$ cat src/rtl/csi_tx_pkt_sched.sv
// -----------------------------------------------------------------------------
// csi_tx_pkt_sched
// Packet sequencer for the CSI-2 TX core. Converts pix2byte frame/line events
// into FS/FE short packets and RAW10 long packets, requests the HS clock/data
// lanes, and tracks the long-packet payload byte count.
//
// Optional feature macro: CSI_FRAME_NUM_EN
//   defined   -> wc_o carries a 16-bit frame number on FS/FE (1 after reset,
//                wraps 0xFFFF -> 0x0001, advances on every FE packet)
//   undefined -> wc_o is 0 on FS/FE and no frame counter is built
//
// Ports
//   hf_clk90      clock, all inputs synchronous to it
//   reset_n_byte  asynchronous active-low reset
//   fv_start_i / fv_end_i / lv_start_i / lv_end_i   1-cycle event pulses
//   byte_en_i     payload byte strobe (one byte per high cycle)
//   c2d_ready_i   TX core ready for a packet
//   d_hs_rdy_i    HS lane ready
//   err_clr_i     clears the sticky error bits
//   hs_en_o       HS lane request
//   sp_en_o       short packet strobe (1 cycle)
//   lp_en_o       long packet header strobe (1 cycle)
//   dt_o, wc_o    packet data type / word count (or frame number)
//   busy_o        sequencer is not resting in IDLE or FRAME
//   line_cnt_o    completed lines in the current frame
//   err_o         sticky: [0] ready timeout, [1] lv outside frame,
//                 [2] byte/line count mismatch, [3] event dropped
//   state_o       current FSM state, for debug visibility
//
// Handshake: a packet is launched only when c2d_ready_i and d_hs_rdy_i are
// both high in the same cycle while a *_REQ state holds hs_en_o; the matching
// sp_en_o/lp_en_o strobe follows one cycle later.
// -----------------------------------------------------------------------------
module csi_tx_pkt_sched #(
    parameter logic [15:0] WC_LINE     = 16'd800,
    parameter logic [5:0]  DT_PIXEL    = 6'h2B,
    parameter logic [15:0] LINES       = 16'd2,
    parameter logic [9:0]  RDY_TIMEOUT = 10'd1023
) (
    input  logic        hf_clk90,
    input  logic        reset_n_byte,
    input  logic        fv_start_i,
    input  logic        fv_end_i,
    input  logic        lv_start_i,
    input  logic        lv_end_i,
    input  logic        byte_en_i,
    input  logic        c2d_ready_i,
    input  logic        d_hs_rdy_i,
    input  logic        err_clr_i,
    output logic        hs_en_o,
    output logic        sp_en_o,
    output logic        lp_en_o,
    output logic [5:0]  dt_o,
    output logic [15:0] wc_o,
    output logic        busy_o,
    output logic [15:0] line_cnt_o,
    output logic [3:0]  err_o,
    output logic [3:0]  state_o
);

    typedef enum logic [3:0] {
        S_IDLE    = 4'd0,
        S_FS_REQ  = 4'd1,
        S_FS_PKT  = 4'd2,
        S_FRAME   = 4'd3,
        S_LP_REQ  = 4'd4,
        S_LP_PKT  = 4'd5,
        S_LP_DATA = 4'd6,
        S_FE_REQ  = 4'd7,
        S_FE_PKT  = 4'd8
    } state_t;

    state_t      r_state;
    state_t      w_next;
    logic [9:0]  r_to_cnt;
    logic [15:0] r_byte_cnt;
    logic [15:0] r_line_cnt;
    logic [5:0]  r_dt;
    logic [15:0] r_wc;
    logic [3:0]  r_err;
    logic        r_fe_pend;
    logic        r_line_open;

    logic        w_rdy;
    logic        w_is_req;
    logic        w_timeout;
    logic        w_last_byte;
    logic [15:0] w_fnum;
    logic [3:0]  w_err_set;
    logic        w_set_pend;
    logic        w_clr_pend;
    logic        w_load;
    logic [5:0]  w_load_dt;
    logic [15:0] w_load_wc;
    logic        w_line_inc;

    assign w_rdy       = c2d_ready_i && d_hs_rdy_i;
    assign w_is_req    = (r_state == S_FS_REQ) || (r_state == S_LP_REQ) || (r_state == S_FE_REQ);
    // Fires on the RDY_TIMEOUT-th consecutive cycle spent in a *_REQ state.
    assign w_timeout   = w_is_req && !w_rdy && (r_to_cnt == RDY_TIMEOUT - 10'd1);
    // The byte that brings the payload count up to WC_LINE closes the line.
    assign w_last_byte = byte_en_i && (r_byte_cnt == WC_LINE - 16'd1);

`ifdef CSI_FRAME_NUM_EN
    logic [15:0] r_frame_num;

    always_ff @(posedge hf_clk90 or negedge reset_n_byte) begin
        if (!reset_n_byte) begin
            r_frame_num <= 16'd1;
        end else if (r_state == S_FE_PKT) begin
            // Zero is skipped so a valid frame number is never 0.
            r_frame_num <= (r_frame_num == 16'hFFFF) ? 16'd1 : r_frame_num + 16'd1;
        end
    end

    assign w_fnum = r_frame_num;
`else
    assign w_fnum = 16'd0;
`endif

    // Next-state and event decode.
    always_comb begin
        w_next     = r_state;
        w_err_set  = 4'b0000;
        w_set_pend = 1'b0;
        w_clr_pend = 1'b0;
        w_load     = 1'b0;
        w_load_dt  = 6'h00;
        w_load_wc  = 16'd0;
        w_line_inc = 1'b0;

        // A new frame can only start from IDLE.
        if (fv_start_i && (r_state != S_IDLE)) w_err_set[3] = 1'b1;

        case (r_state)
            S_IDLE: begin
                if (fv_start_i) w_next = S_FS_REQ;
                if (lv_start_i) w_err_set[1] = 1'b1;
                if (fv_end_i)   w_err_set[3] = 1'b1;
            end
            S_FS_REQ: begin
                if (w_rdy) begin
                    w_next    = S_FS_PKT;
                    w_load    = 1'b1;
                    w_load_dt = 6'h00;
                    w_load_wc = w_fnum;
                end else if (w_timeout) begin
                    w_next       = S_IDLE;
                    w_err_set[0] = 1'b1;
                end
                if (lv_start_i) w_err_set[1] = 1'b1;
                if (fv_end_i)   w_err_set[3] = 1'b1;
            end
            S_FS_PKT: begin
                w_next = S_FRAME;
                if (lv_start_i) w_err_set[1] = 1'b1;
                if (fv_end_i)   w_err_set[3] = 1'b1;
            end
            S_FRAME: begin
                // A pending or fresh frame end takes priority over a new line.
                if (r_fe_pend || fv_end_i) begin
                    w_next     = S_FE_REQ;
                    w_clr_pend = 1'b1;
                    if (lv_start_i) w_err_set[3] = 1'b1;
                end else if (lv_start_i) begin
                    w_next = S_LP_REQ;
                end
                // Bytes arriving after the line already delivered WC_LINE.
                if (byte_en_i && r_line_open) w_err_set[2] = 1'b1;
            end
            S_LP_REQ: begin
                if (w_rdy) begin
                    w_next    = S_LP_PKT;
                    w_load    = 1'b1;
                    w_load_dt = DT_PIXEL;
                    w_load_wc = WC_LINE;
                end else if (w_timeout) begin
                    w_next       = S_FRAME;
                    w_err_set[0] = 1'b1;
                end
                if (lv_start_i) w_err_set[3] = 1'b1;
                if (fv_end_i)   w_set_pend   = 1'b1;
            end
            S_LP_PKT: begin
                w_next = S_LP_DATA;
                if (lv_start_i) w_err_set[3] = 1'b1;
                if (fv_end_i)   w_set_pend   = 1'b1;
            end
            S_LP_DATA: begin
                if (w_last_byte) begin
                    w_next     = S_FRAME;
                    w_line_inc = 1'b1;
                end else if (lv_end_i) begin
                    w_next       = S_FRAME;
                    w_err_set[2] = 1'b1;
                end
                if (lv_start_i) w_err_set[3] = 1'b1;
                if (fv_end_i)   w_set_pend   = 1'b1;
            end
            S_FE_REQ: begin
                if (w_rdy) begin
                    w_next    = S_FE_PKT;
                    w_load    = 1'b1;
                    w_load_dt = 6'h01;
                    w_load_wc = w_fnum;
                end else if (w_timeout) begin
                    w_next       = S_FRAME;
                    w_err_set[0] = 1'b1;
                end
                if (lv_start_i) w_err_set[1] = 1'b1;
                if (fv_end_i)   w_err_set[3] = 1'b1;
            end
            S_FE_PKT: begin
                w_next = S_IDLE;
                if (r_line_cnt != LINES) w_err_set[2] = 1'b1;
                if (lv_start_i) w_err_set[1] = 1'b1;
                if (fv_end_i)   w_err_set[3] = 1'b1;
            end
            default: begin
                w_next = S_IDLE;
            end
        endcase
    end

    always_ff @(posedge hf_clk90 or negedge reset_n_byte) begin
        if (!reset_n_byte) begin
            r_state     <= S_IDLE;
            r_to_cnt    <= 10'd0;
            r_byte_cnt  <= 16'd0;
            r_line_cnt  <= 16'd0;
            r_dt        <= 6'h00;
            r_wc        <= 16'd0;
            r_err       <= 4'b0000;
            r_fe_pend   <= 1'b0;
            r_line_open <= 1'b0;
        end else begin
            r_state <= w_next;

            // Counter restarts on every state change, so each REQ visit gets a full budget.
            if (w_is_req && (w_next == r_state)) r_to_cnt <= r_to_cnt + 10'd1;
            else                                 r_to_cnt <= 10'd0;

            if (r_state == S_LP_PKT)
                r_byte_cnt <= 16'd0;
            else if ((r_state == S_LP_DATA) && byte_en_i && (r_byte_cnt != WC_LINE))
                r_byte_cnt <= r_byte_cnt + 16'd1;

            if (r_state == S_FS_PKT)  r_line_cnt <= 16'd0;
            else if (w_line_inc)      r_line_cnt <= r_line_cnt + 16'd1;

            // dt/wc hold from PKT entry until the next packet is launched.
            if (w_load) begin
                r_dt <= w_load_dt;
                r_wc <= w_load_wc;
            end

            // Sticky errors: a new set outranks a simultaneous clear.
            r_err <= (err_clr_i ? 4'b0000 : r_err) | w_err_set;

            if (w_set_pend)      r_fe_pend <= 1'b1;
            else if (w_clr_pend) r_fe_pend <= 1'b0;

            // Line stays open from its header until lv_end, to catch trailing bytes.
            if (r_state == S_LP_PKT)      r_line_open <= 1'b1;
            else if (lv_end_i)            r_line_open <= 1'b0;
            else if (r_state == S_FS_PKT) r_line_open <= 1'b0;
        end
    end

    // Strobes and lane request decode straight from the state register, so an
    // asynchronous reset drops them immediately.
    assign hs_en_o    = (r_state != S_IDLE) && (r_state != S_FRAME);
    assign busy_o     = (r_state != S_IDLE) && (r_state != S_FRAME);
    assign sp_en_o    = (r_state == S_FS_PKT) || (r_state == S_FE_PKT);
    assign lp_en_o    = (r_state == S_LP_PKT);
    assign dt_o       = r_dt;
    assign wc_o       = r_wc;
    assign line_cnt_o = r_line_cnt;
    assign err_o      = r_err;
    assign state_o    = r_state;

endmodule

$ cat config.mk
export PLATFORM = asap7
export DESIGN_NAME = csi_tx_pkt_sched
export DESIGN_NICKNAME = d
export VERILOG_FILES = /design/src/rtl/csi_tx_pkt_sched.sv
export SDC_FILE = /design/constraint.sdc
export NUM_CORES = 1
export LEC_CHECK = 0
export BUFFER_PORTS_ARGS = -buffer_cell BUFx2_ASAP7_75t_R
export CAP_MARGIN = 25
export CORE_ASPECT_RATIO = 0.8
export CORE_MARGIN = 1.2
export CORE_UTILIZATION = 50
export CORNER = TC
export CTS_CLUSTER_DIAMETER = 15
export DETAILED_ROUTE_END_ITERATION = 10
export PLACE_DENSITY = 0.84
export SLEW_MARGIN = 20
export SYNTH_ARGS = -nofsm -noshare
export SYNTH_HDL_FRONTEND = slang
export SYNTH_SLANG_ARGS = --single-unit
$ cat constraint.sdc
# times in ps, capacitances in fF
create_clock -name hf_clk90 -period 370 [get_ports hf_clk90]
set_input_delay 74 -clock hf_clk90 [delete_from_list [all_inputs] [get_ports hf_clk90]]
set_output_delay 74 -clock hf_clk90 [all_outputs]
set_load 2 [all_outputs]
After elaboration in Yosys (flattened, before gate mapping)
Cells that the tools add are included.
{"block": "op_classes", "muxes": 50, "bitwise_logic": 1, "eq_ne": 14, "add_sub_neg": 3, "n_reduce_logical": 24}
{"operator": "two-way mux 16 bit", "n": 4}
{"operator": "two-way mux 4 bit", "n": 11}
{"operator": "adder 16 x 1 -> 16 bit, second input constant", "n": 2}
{"operator": "one-hot mux 4 bit (8 select lines)", "n": 1}
{"operator": "two-way mux 10 bit", "n": 3}
{"operator": "two-way mux 1 bit", "n": 27}
{"operator": "== test 16 x 10 -> 1 bit, second input constant", "n": 1}
{"operator": "== test 4 x 3 -> 1 bit, second input constant", "n": 4}
{"operator": "inequality test 16 x 10 -> 1 bit, second input constant", "n": 1}
{"operator": "inequality test 16 x 2 -> 1 bit, second input constant", "n": 1}
{"operator": "one-hot mux 6 bit (2 select lines)", "n": 1}
{"operator": "adder 10 x 1 -> 10 bit, second input constant", "n": 1}
{"operator": "== test 10 bit, second input constant", "n": 1}
{"operator": "logical AND 1 bit", "n": 10}
{"operator": "== test 4 x 2 -> 1 bit, second input constant", "n": 2}
{"operator": "two-way mux 6 bit", "n": 1}
{"operator": "one-hot mux 1 bit (3 select lines)", "n": 2}
{"operator": "nonzero test 2 bit", "n": 3}
{"operator": "OR reduction 3 bit", "n": 2}
{"operator": "OR reduction 5 bit", "n": 1}
{"operator": "== test 4 x 1 -> 1 bit, second input constant", "n": 1}
{"operator": "== test 4 bit", "n": 1}
{"operator": "== test 4 bit, second input constant", "n": 1}
{"operator": "logical NOT 4 bit", "n": 1}
{"operator": "6 further kinds", "n": 9}
{"block": "word_totals", "out_inout_bits": 50, "in_bits": 10, "regBits": 74, "wordCells": 101}

Longest topological paths before layout
Gate-level depths: netlist of run 1.
{"block": "logic_depth", "ltp_word": 11, "ltp_mapped": 8}

Worst setup path before layout of run 1
Ideal clock, no wire load.
{"block": "synth_path", "kind": "flip-flop to flip-flop", "from": "reg r_state[1], in the netlist state_o[1]", "to": "reg r_byte_cnt[14]", "synth_period_minus_slack_ps": 363.4, "path_stages_with_launch": 8, "required_ps": 351.2, "arrival_ps": 344.6, "setup_slack_ps": 6.6, "path_buffers": 1, "cell_sequence": "DFFASRHQNx1 -> BUFx6f -> OR2x2 -> OR5x1 -> OR5x1 -> OR4x1 -> XOR2x2 -> AND2x2"}
{"block": "synth_via", "elab_chain_len": 4}
{"item": "start, declared", "line": "73", "rtl": "state_t r_state;"}
{"item": "start signal, assigned", "line": "237", "rtl": "r_state <= w_next;"}
{"item": "== test 4 x 3 -> 1 bit", "line": "245", "rtl": "else if ((r_state == S_LP_DATA) && byte_en_i && (r_byte_cnt != WC_LINE))"}
{"item": "logical AND 1 bit (2 in a row)", "line": "245"}
{"item": "nonzero test 2 bit (no line)"}
{"item": "end signal, assigned", "line": "246", "rtl": "r_byte_cnt <= r_byte_cnt + 16'd1;"}
{"item": "end, declared", "line": "76", "rtl": "logic [15:0] r_byte_cnt;"}
Parallel ways exist; a longest one is shown, timed or not.
A chain may end at the register's enable or synchronous reset.

Final worst setup path of run 1
{"block": "layout_path", "from": "reg r_state[3], in the netlist state_o[3]", "to": "reg r_to_cnt[3]"}
{"block": "layout_via", "elab_chain_len": 11}
{"item": "== test 4 x 1 -> 1 bit or == test 4 x 3 -> 1 bit (tied branches)", "line": "98, 135"}
{"item": "logical OR 1 bit (2 in a row)", "line": "98", "rtl": "assign w_is_req = (r_state == S_FS_REQ) || (r_state == S_LP_REQ) || (r_state == S_FE_REQ);"}
{"item": "logical AND 1 bit (2 in a row)", "line": "100", "rtl": "assign w_timeout = w_is_req && !w_rdy && (r_to_cnt == RDY_TIMEOUT - 10'd1);"}
{"item": "two-way mux 4 bit (on tied branches)", "line": "177, 206, 147"}
{"item": "two-way mux 4 bit (on tied branches)", "line": "201, 142, 172"}
{"item": "one-hot mux 4 bit (8 select lines)", "line": "135", "rtl": "case (r_state)"}
{"item": "== test 4 bit", "line": "240", "rtl": "if (w_is_req && (w_next == r_state)) r_to_cnt <= r_to_cnt + 10'd1;"}
{"item": "logical AND 1 bit (*)", "line": "240"}
{"item": "two-way mux 10 bit (*)", "line": "240"}
{"item": "end signal, assigned", "line": "240"}
{"item": "end, declared", "line": "75", "rtl": "logic [9:0] r_to_cnt;"}
Mark *: on every way between the ends. The rest lies on a longest branch, timed or not.

==> results of run 1 <==
==> layout by cell type, fill, tap and decap left out, drive strengths merged, types with 2 or more instances in the layout <==
master and instances:
OR3 28, AND5 7, OA211 10, AO21 9, BUF 74, TIEHI 54, AND4 11, OR4 12
AOI211 2, OAI22 2, OR2 14, OA21 6, XNOR2 5, NOR2 6, TIELO 15, AO22 2
AO32 2, AND2 15, OAI21 17, XOR2 6, INV 45, AOI21 2, NAND2 30, NOR3 2
DFFASRHQN 54, AND3 32, OR5 8
==> metrics by stage <==
step                setup slack, ps  utilization (%)  area (sq um)  hold WS [ps]  cells
floorplan                      6.64                -          52.1          52.8    434
global placement               22.8             59.3          56.5          60.2    530
detailed placement             12.4             59.3          56.5          58.6    530
CTS                            13.9             60.3          57.4          22.9    538
global route                   2.14             60.9          57.9          8.30    540
finish                         10.7             60.9          57.9          8.95    540
==> sequential cells by signal (all words and copies together) (netlist names) <==
signal,cells
line_cnt_o,16
r_byte_cnt,16
err_o,4
wc_o,1
r_to_cnt,10
r_fe_pend,1
r_line_open,1
state_o,4
dt_o,1
==> cell type report <==
| class | instances | share of cell area (%) |
|---|---|---|
| Clock buffer | 6 | 1.23 |
| Clock inverter | 2 | 0.327 |
| Inverter | 43 | 3.30 |
| Multi-Input combinational cell | 234 | 41.5 |
| Sequential cell | 54 | 35.3 |
| Tap cell | 64 | 3.22 |
| Tie cell | 69 | 5.21 |
| Timing Repair Buffer | 68 | 9.86 |
==> power by group through the flow <==
stage / combinational, mW / sequential [mW] / clock (mW)
2_1_floorplan: 0.268 / 0.156 / 0
3_3_place_gp: 0.317 / 0.153 / 0
3_5_place_dp: 0.319 / 0.153 / 0
4_1_cts: 0.320 / 0.149 / 0.0978
5_1_grt: 0.340 / 0.150 / 0.103
6_report: 0.325 / 0.149 / 0.0975
==> cell families after synthesis <==
family,share of synthesized area (%)
AND/OR/NAND/NOR,31.3
buffers and inverters,9.23
AO/OA/AOI/OAI,13.8
XOR/XNOR,3.59
adder cells (fa/ha/maj),0.267
flip-flops,41.6
other,0.178
==> per-layer routing <==
metal / share of wire [%] / vias to the layer above / wire length [um]
M5: 4.1 / 0 / 41
M2: 36 / 2070 / 360
M3: 47 / 285 / 469
M1: - / 1408 / -
M4: 13 / 40 / 127
M7: 0 / - / 0
M6: 0 / 0 / 0
==> path summary, 6_finish.rpt <==
path | startpoint | endpoint | slack [ps] | depth (start not counted)
max in group asynchronous | reset_n_byte | r_byte_cnt[14] | 274 | 3
max reg2reg | state_o[3] | r_to_cnt[3] | 11 | 8
min in group hf_clk90 | err_clr_i | err_o[0] | 24 | 2
min reg2reg | err_o[0] | err_o[0] | 58 | 1
min | reset_n_byte | dt_o[0] | 9 | 1
max | state_o[3] | r_to_cnt[3] | 11 | 8
==> impl_metrics.csv, run 1 <==
group,metric,value,unit
clock_tree,post_cts.repair.setup_buffers,0,
sta,setup_tns,0,ps
power,combPwrFrac,56.8,%
floorplanning,dieArea,152,sq um
run_status,status,"finished clean",
drt,ant_nets,0,
grt,grt_use_m2,19.3,%
drt,num_vias,3803,
worst_setup_path,required,412,ps
sta,fin_worst_skew,5.35,ps
placed_design,dpl.hpwl,765,um
drt,avgRoutedWirePerCell,1.85,um
logic_synthesis,synth_async_sr_flop_share,100,%
sta,fin_crit_sh,97.1,%
drt,drt_pass1_iterations,3,
power,ir_worst_vdd,6.46,mV
clock_tree,cts_resized,0,
worst_setup_path,setup.worst_path.start_class,"register",
placed_design,place.gp.congestion,0.579,
clock_tree,htreeDepth,2,
sta,finalHoldViolations,0,
logic_synthesis,yosys.area.top_type_share,41.6,%
final_layout,n_fill_cell,474,
floorplanning,core-area,95.2,sq um
logic_synthesis,syn_avg_cell_area,0.134,sq um
placed_design,portBuffers,44,
final_layout,multi_input_area,24.1,sq um
logic_synthesis,synth_seq_cells,54,
worst_setup_path,path_cells,"BUFx3 -> INVx2 -> OR4x1 -> INVx2 -> AOI211x1 -> OA211x2 -> AOI22x1 -> AND4x1",
power,clkPwrFrac,17.1,%
sta,rsz0062_at_grt,"no",
power,leakagePower,44.0,nW
run,maxCapViolations,0,
floorplanning,initial_core_util,51.6,%
power,sequentialPowerShare,26.1,%
final_layout,antenna_cells,0,
logic_synthesis,ys_top_cells_by_count,"DFFASRHQNx1 (54), INVx1 (41), BUFx2 (32)",
drt,drc,0,
final_layout,ff_latch_area,20.5,sq um
grt,grt_start_max_net_pins,55,
logic_synthesis,synth-warning-count,1,
grt,grt_pass1_vias,3436,
sta,final_max_slew_viol_count,0,
logic_synthesis,synthTopCellsByArea,"DFFASRHQNx1 (42%), AND3x1 (5.5%), NAND2x1 (5.3%)",
clock_tree,cts_made_buffers,5,
worst_setup_path,path_delay_family,"compound AO/OA/AOI/OAI gates",
final_layout,nNetsFinal,485,
grt,grt_pass1_wl,1630,um
clock_tree,clkLatencyLatePin,61,ps
clock_tree,cts_root_buf,"BUFx4",
final_layout,drive_gt1_share,29.0,%
logic_synthesis,synth.most_common_cell,"DFFASRHQNx1",
sta,worstMarginPinSlew,120,ps
sta,relSlewSlack,62.4,%
floorplanning,io_pins,60,
clock_tree,clk_pin_slew,32,ps
grt,busiest_layer,"M2",
drt,first_iter_violations,109,
sta,finalCriticalPeriod,359,ps
drt,wirelength,998,um
logic_synthesis,synth_cell_types,36,
logic_synthesis,syn_inst,367,
power,sw_frac_of_total,45.3,%
worst_setup_path,max_stage_delay,68,ps
logic_synthesis,ys_seq_area_share,41.6,%
worst_setup_path,worstSetupPathType,"reg2reg",
worst_setup_path,cp-end-kind,"register",
hold_path,hold_class,"in2async",
worst_setup_path,cp_common_cell,"INVx2",
worst_setup_path,cp_num_buf_inv,3,
power,power.total,571,uW
clock_tree,cts_sinks,54,
grt,m4_usage,2.39,%
worst_setup_path,worst_path_max_delay_cell,"DFFASRHQNx1",
grt,grtUsageTotal,8.07,%
power,internal-power,312,uW
grt,use_m3,15.4,%
worst_setup_path,arrival,401,ps
floorplanning,die_x,13.5,um
power,p_sw,259,uW
logic_synthesis,synth_top_cell_by_area,"DFFASRHQNx1",
sta,setup_viol,0,
floorplanning,die_y,11.3,um
final_layout,area_delta_synth_final,17.9,%
sta,fmax,2.78,GHz
drt,vias_per_cell,7.04,
clock_tree,cts_hold_buf,0,
grt,grt_overflow,0,
logic_synthesis,syn_area,49.1,sq um
worst_setup_path,cp_max_fo,14,
logic_synthesis,synth-main-ff-cell,"DFFASRHQNx1",
power,p_per_area,9860,mW/mm^2
clock_tree,cts_tree,"done",
clock_tree,clock_path_buffers,2,
floorplanning,rows,32,
No activity file was read; power rests on OpenSTA's default activity.
==> run 2: changes to the inputs <==
--- a/config.mk
+++ b/config.mk
@@ -7,13 +7,15 @@
 export LEC_CHECK = 0
 export BUFFER_PORTS_ARGS = -buffer_cell BUFx2_ASAP7_75t_R
 export CAP_MARGIN = 25
+export CELL_PAD_IN_SITES_DETAIL_PLACEMENT = 1
+export CELL_PAD_IN_SITES_GLOBAL_PLACEMENT = 2
 export CORE_ASPECT_RATIO = 0.8
 export CORE_MARGIN = 1.2
-export CORE_UTILIZATION = 50
+export CORE_UTILIZATION = 34
 export CORNER = TC
 export CTS_CLUSTER_DIAMETER = 15
 export DETAILED_ROUTE_END_ITERATION = 10
-export PLACE_DENSITY = 0.84
+export PLACE_DENSITY = 0.86
 export SLEW_MARGIN = 20
 export SYNTH_ARGS = -nofsm -noshare
 export SYNTH_HDL_FRONTEND = slang
==> run 2 against run 1 <==
  * Clock power shrank 12%
  * Hold slack gained 11 ps
  * Cell count grew 2.2%
  * Critical path depth shrank 1
  * Register-to-register slack gained 5 ps
  * Via count shrank 2.0%
  * Flip-flop and latch count is the same
  * Non-clock buffer count shrank 1
  * Die area grew 37%
  * Global-route usage shrank 1.8 points
  * Critical endpoint unchanged
  * Largest cell class unchanged
  * Highest routed layer unchanged
==> impl_metrics.csv, run 2 (synthesis gave the netlist of run 1 again) <==
group,metric,value,unit
placed_design,postPlaceCellArea,56.8,sq um
hold_path,hold_class,"in2async",
grt,grt_pass1_wl,1720,um
sta,rsz0062_at_grt,"no",
grt,grt_pass1_vias,3454,
floorplanning,die_x,15.8,um
floorplanning,dieArea,208,sq um
drt,avgRoutedWirePerCell,1.96,um
clock_tree,clock_path_buffers,2,
floorplanning,rows,39,
run,maxCapViolations,0,
drt,num_vias,3727,
worst_setup_path,setup.worst_path.start_class,"register",
floorplanning,io_pins,60,
sta,fin_crit_sh,95.8,%
clock_tree,cts_tree,"done",
power,clkPwrFrac,15.3,%
clock_tree,cts_root_buf,"BUFx4",
power,sw_frac_of_total,46.3,%
sta,finalHoldViolations,0,
placed_design,portBuffers,44,
grt,grt_overflow,0,
sta,final_max_slew_viol_count,0,
power,combPwrFrac,58.0,%
floorplanning,core-area,141,sq um
sta,whs,20.1,ps
worst_setup_path,arrival,397,ps
placed_design,dp.cells,543,
sta,finalCriticalPeriod,354,ps
clock_tree,cts_made_buffers,5,
grt,grtUsageTotal,6.27,%
clock_tree,cts_resized,0,
worst_setup_path,reg2reg_depth,7,
clock_tree,clkLatencyLatePin,61,ps
sta,fmax,2.82,GHz
worst_setup_path,cp_max_fo,15,
worst_setup_path,path_cells,"BUFx3 -> INVx1 -> AND5x1 -> AOI211x1 -> OA211x2 -> AOI22x1 -> AND4x1",
worst_setup_path,cp-startpoint,"state_o[2]",
drt,vias_per_cell,6.75,
final_layout,most-common-layout-cells,"DFFASRHQNx1 (54), TIEHIx1 (54), BUFx2 (44)",
drt,drc,0,
final_layout,antenna_cells,0,
final_layout,drive_gt1_share,28.7,%
sta,setup_tns,0,ps
sta,fin_worst_skew,5.03,ps
final_layout,area_delta_synth_final,17.9,%
sta,setup_viol,0,
grt,grt_start_max_net_pins,55,
power,leakagePower,43.4,nW
drt,wirelength,1080,um
final_layout,finalNonFillerCells,552,
clock_tree,cts_sinks,54,
worst_setup_path,worstSetupPathType,"reg2reg",
drt,drt_pass1_iterations,3,
sta,relSlewSlack,59.7,%
power,internal-power,301,uW
worst_setup_path,cp-end-kind,"register",
run_status,status,"finished clean",
power,p_sw,259,uW
clock_tree,clk_pin_slew,32,ps
worst_setup_path,rr_startpoint,"state_o[2]",
final_layout,nNetsFinal,484,
power,sequentialPowerShare,26.7,%
placed_design,dpl.hpwl,826,um
clock_tree,htreeDepth,2,
floorplanning,initial_core_util,34.9,%
placed_design,place.gp.congestion,0.538,
power,ir_worst_vdd,3.04,mV
worst_setup_path,required,412,ps
drt,ant_nets,0,
drt,first_iter_violations,122,
clock_tree,post_cts.repair.setup_buffers,0,
sta,worstMarginPinSlew,129,ps
worst_setup_path,worst_path_max_delay_cell,"DFFASRHQNx1",
final_layout,final_area,58.0,sq um
worst_setup_path,max_stage_delay,65,ps
floorplanning,die_y,13.2,um
power,p_per_area,9650,mW/mm^2
worst_setup_path,rrSetupSlack,16,ps
clock_tree,cts_hold_buf,0,
==> run 2: cell count changes in the layout (fill, tap and decap cells not counted) <==
cell     previous run  this run
BUFx6f              0         1
BUFx12f             1         0
BUFx3              22        20
BUFx12              0         1
INVx4               1         2
BUFx16f             1         0
INVx5               1         0
==> run 2: layout make-up <==
cell class                 count  area [sq um]
clock buffer                   5         0.510
clock inverter                 2         0.175
fill                         904          83.1
inverter                      43          1.91
multi-input combinational    234          24.1
sequential                    54          20.5
tap                           78          2.27
tie                           69          3.02
timing repair buffer          67          5.54
==> run 2: power groups by stage <==
| stage | Clock, mW | Combinational (mW) | Sequential [mW] |
|---|---|---|---|
| floorplan | 0 | 0.268 | 0.156 |
| global placement | 0 | 0.321 | 0.153 |
| detailed placement | 0 | 0.323 | 0.153 |
| CTS | 0.0869 | 0.323 | 0.150 |
| global route | 0.0925 | 0.341 | 0.150 |
| finish | 0.0856 | 0.324 | 0.149 |
==> run 2: worst max-delay path: cells and delay by family, from the launching register on <==
family / cells / cell delay (ps)
buffers and inverters: 2 / 70
DFF: 1 / 65
AOI/OAI and AO/OA: 3 / 99
and+or+nand+nor: 2 / 95
==> run 2: stage by stage <==
stage | worst slack, ps | power (mW) | util (%)
global route | 7.66 | 0.584 | 41.1
floorplan | 6.64 | 0.423 | -
global placement | 27.7 | 0.474 | 40.3
CTS | 21.1 | 0.560 | 40.8
detailed placement | 23.3 | 0.476 | 40.3
finish | 15.7 | 0.559 | 41.1
==> run 2: worst paths after layout <==
kind / endpoint
worst min register to register: err_o[0]
worst max register to register: r_to_cnt[3]
max in group asynchronous: r_to_cnt[8]
worst max-delay path: r_to_cnt[3]
worst min-delay path: line_cnt_o[11]
min in group hf_clk90: err_o[0]
==> run 2: per-layer routing <==
layer  track usage (%)  wire, um  vias to the layer above
M7                   0         0                        -
M6                   0         0                        0
M5                1.40        26                        0
M4                1.89        84                       37
M3                11.8       515                      165
M2                15.5       454                     2120
M1                   -         -                     1405
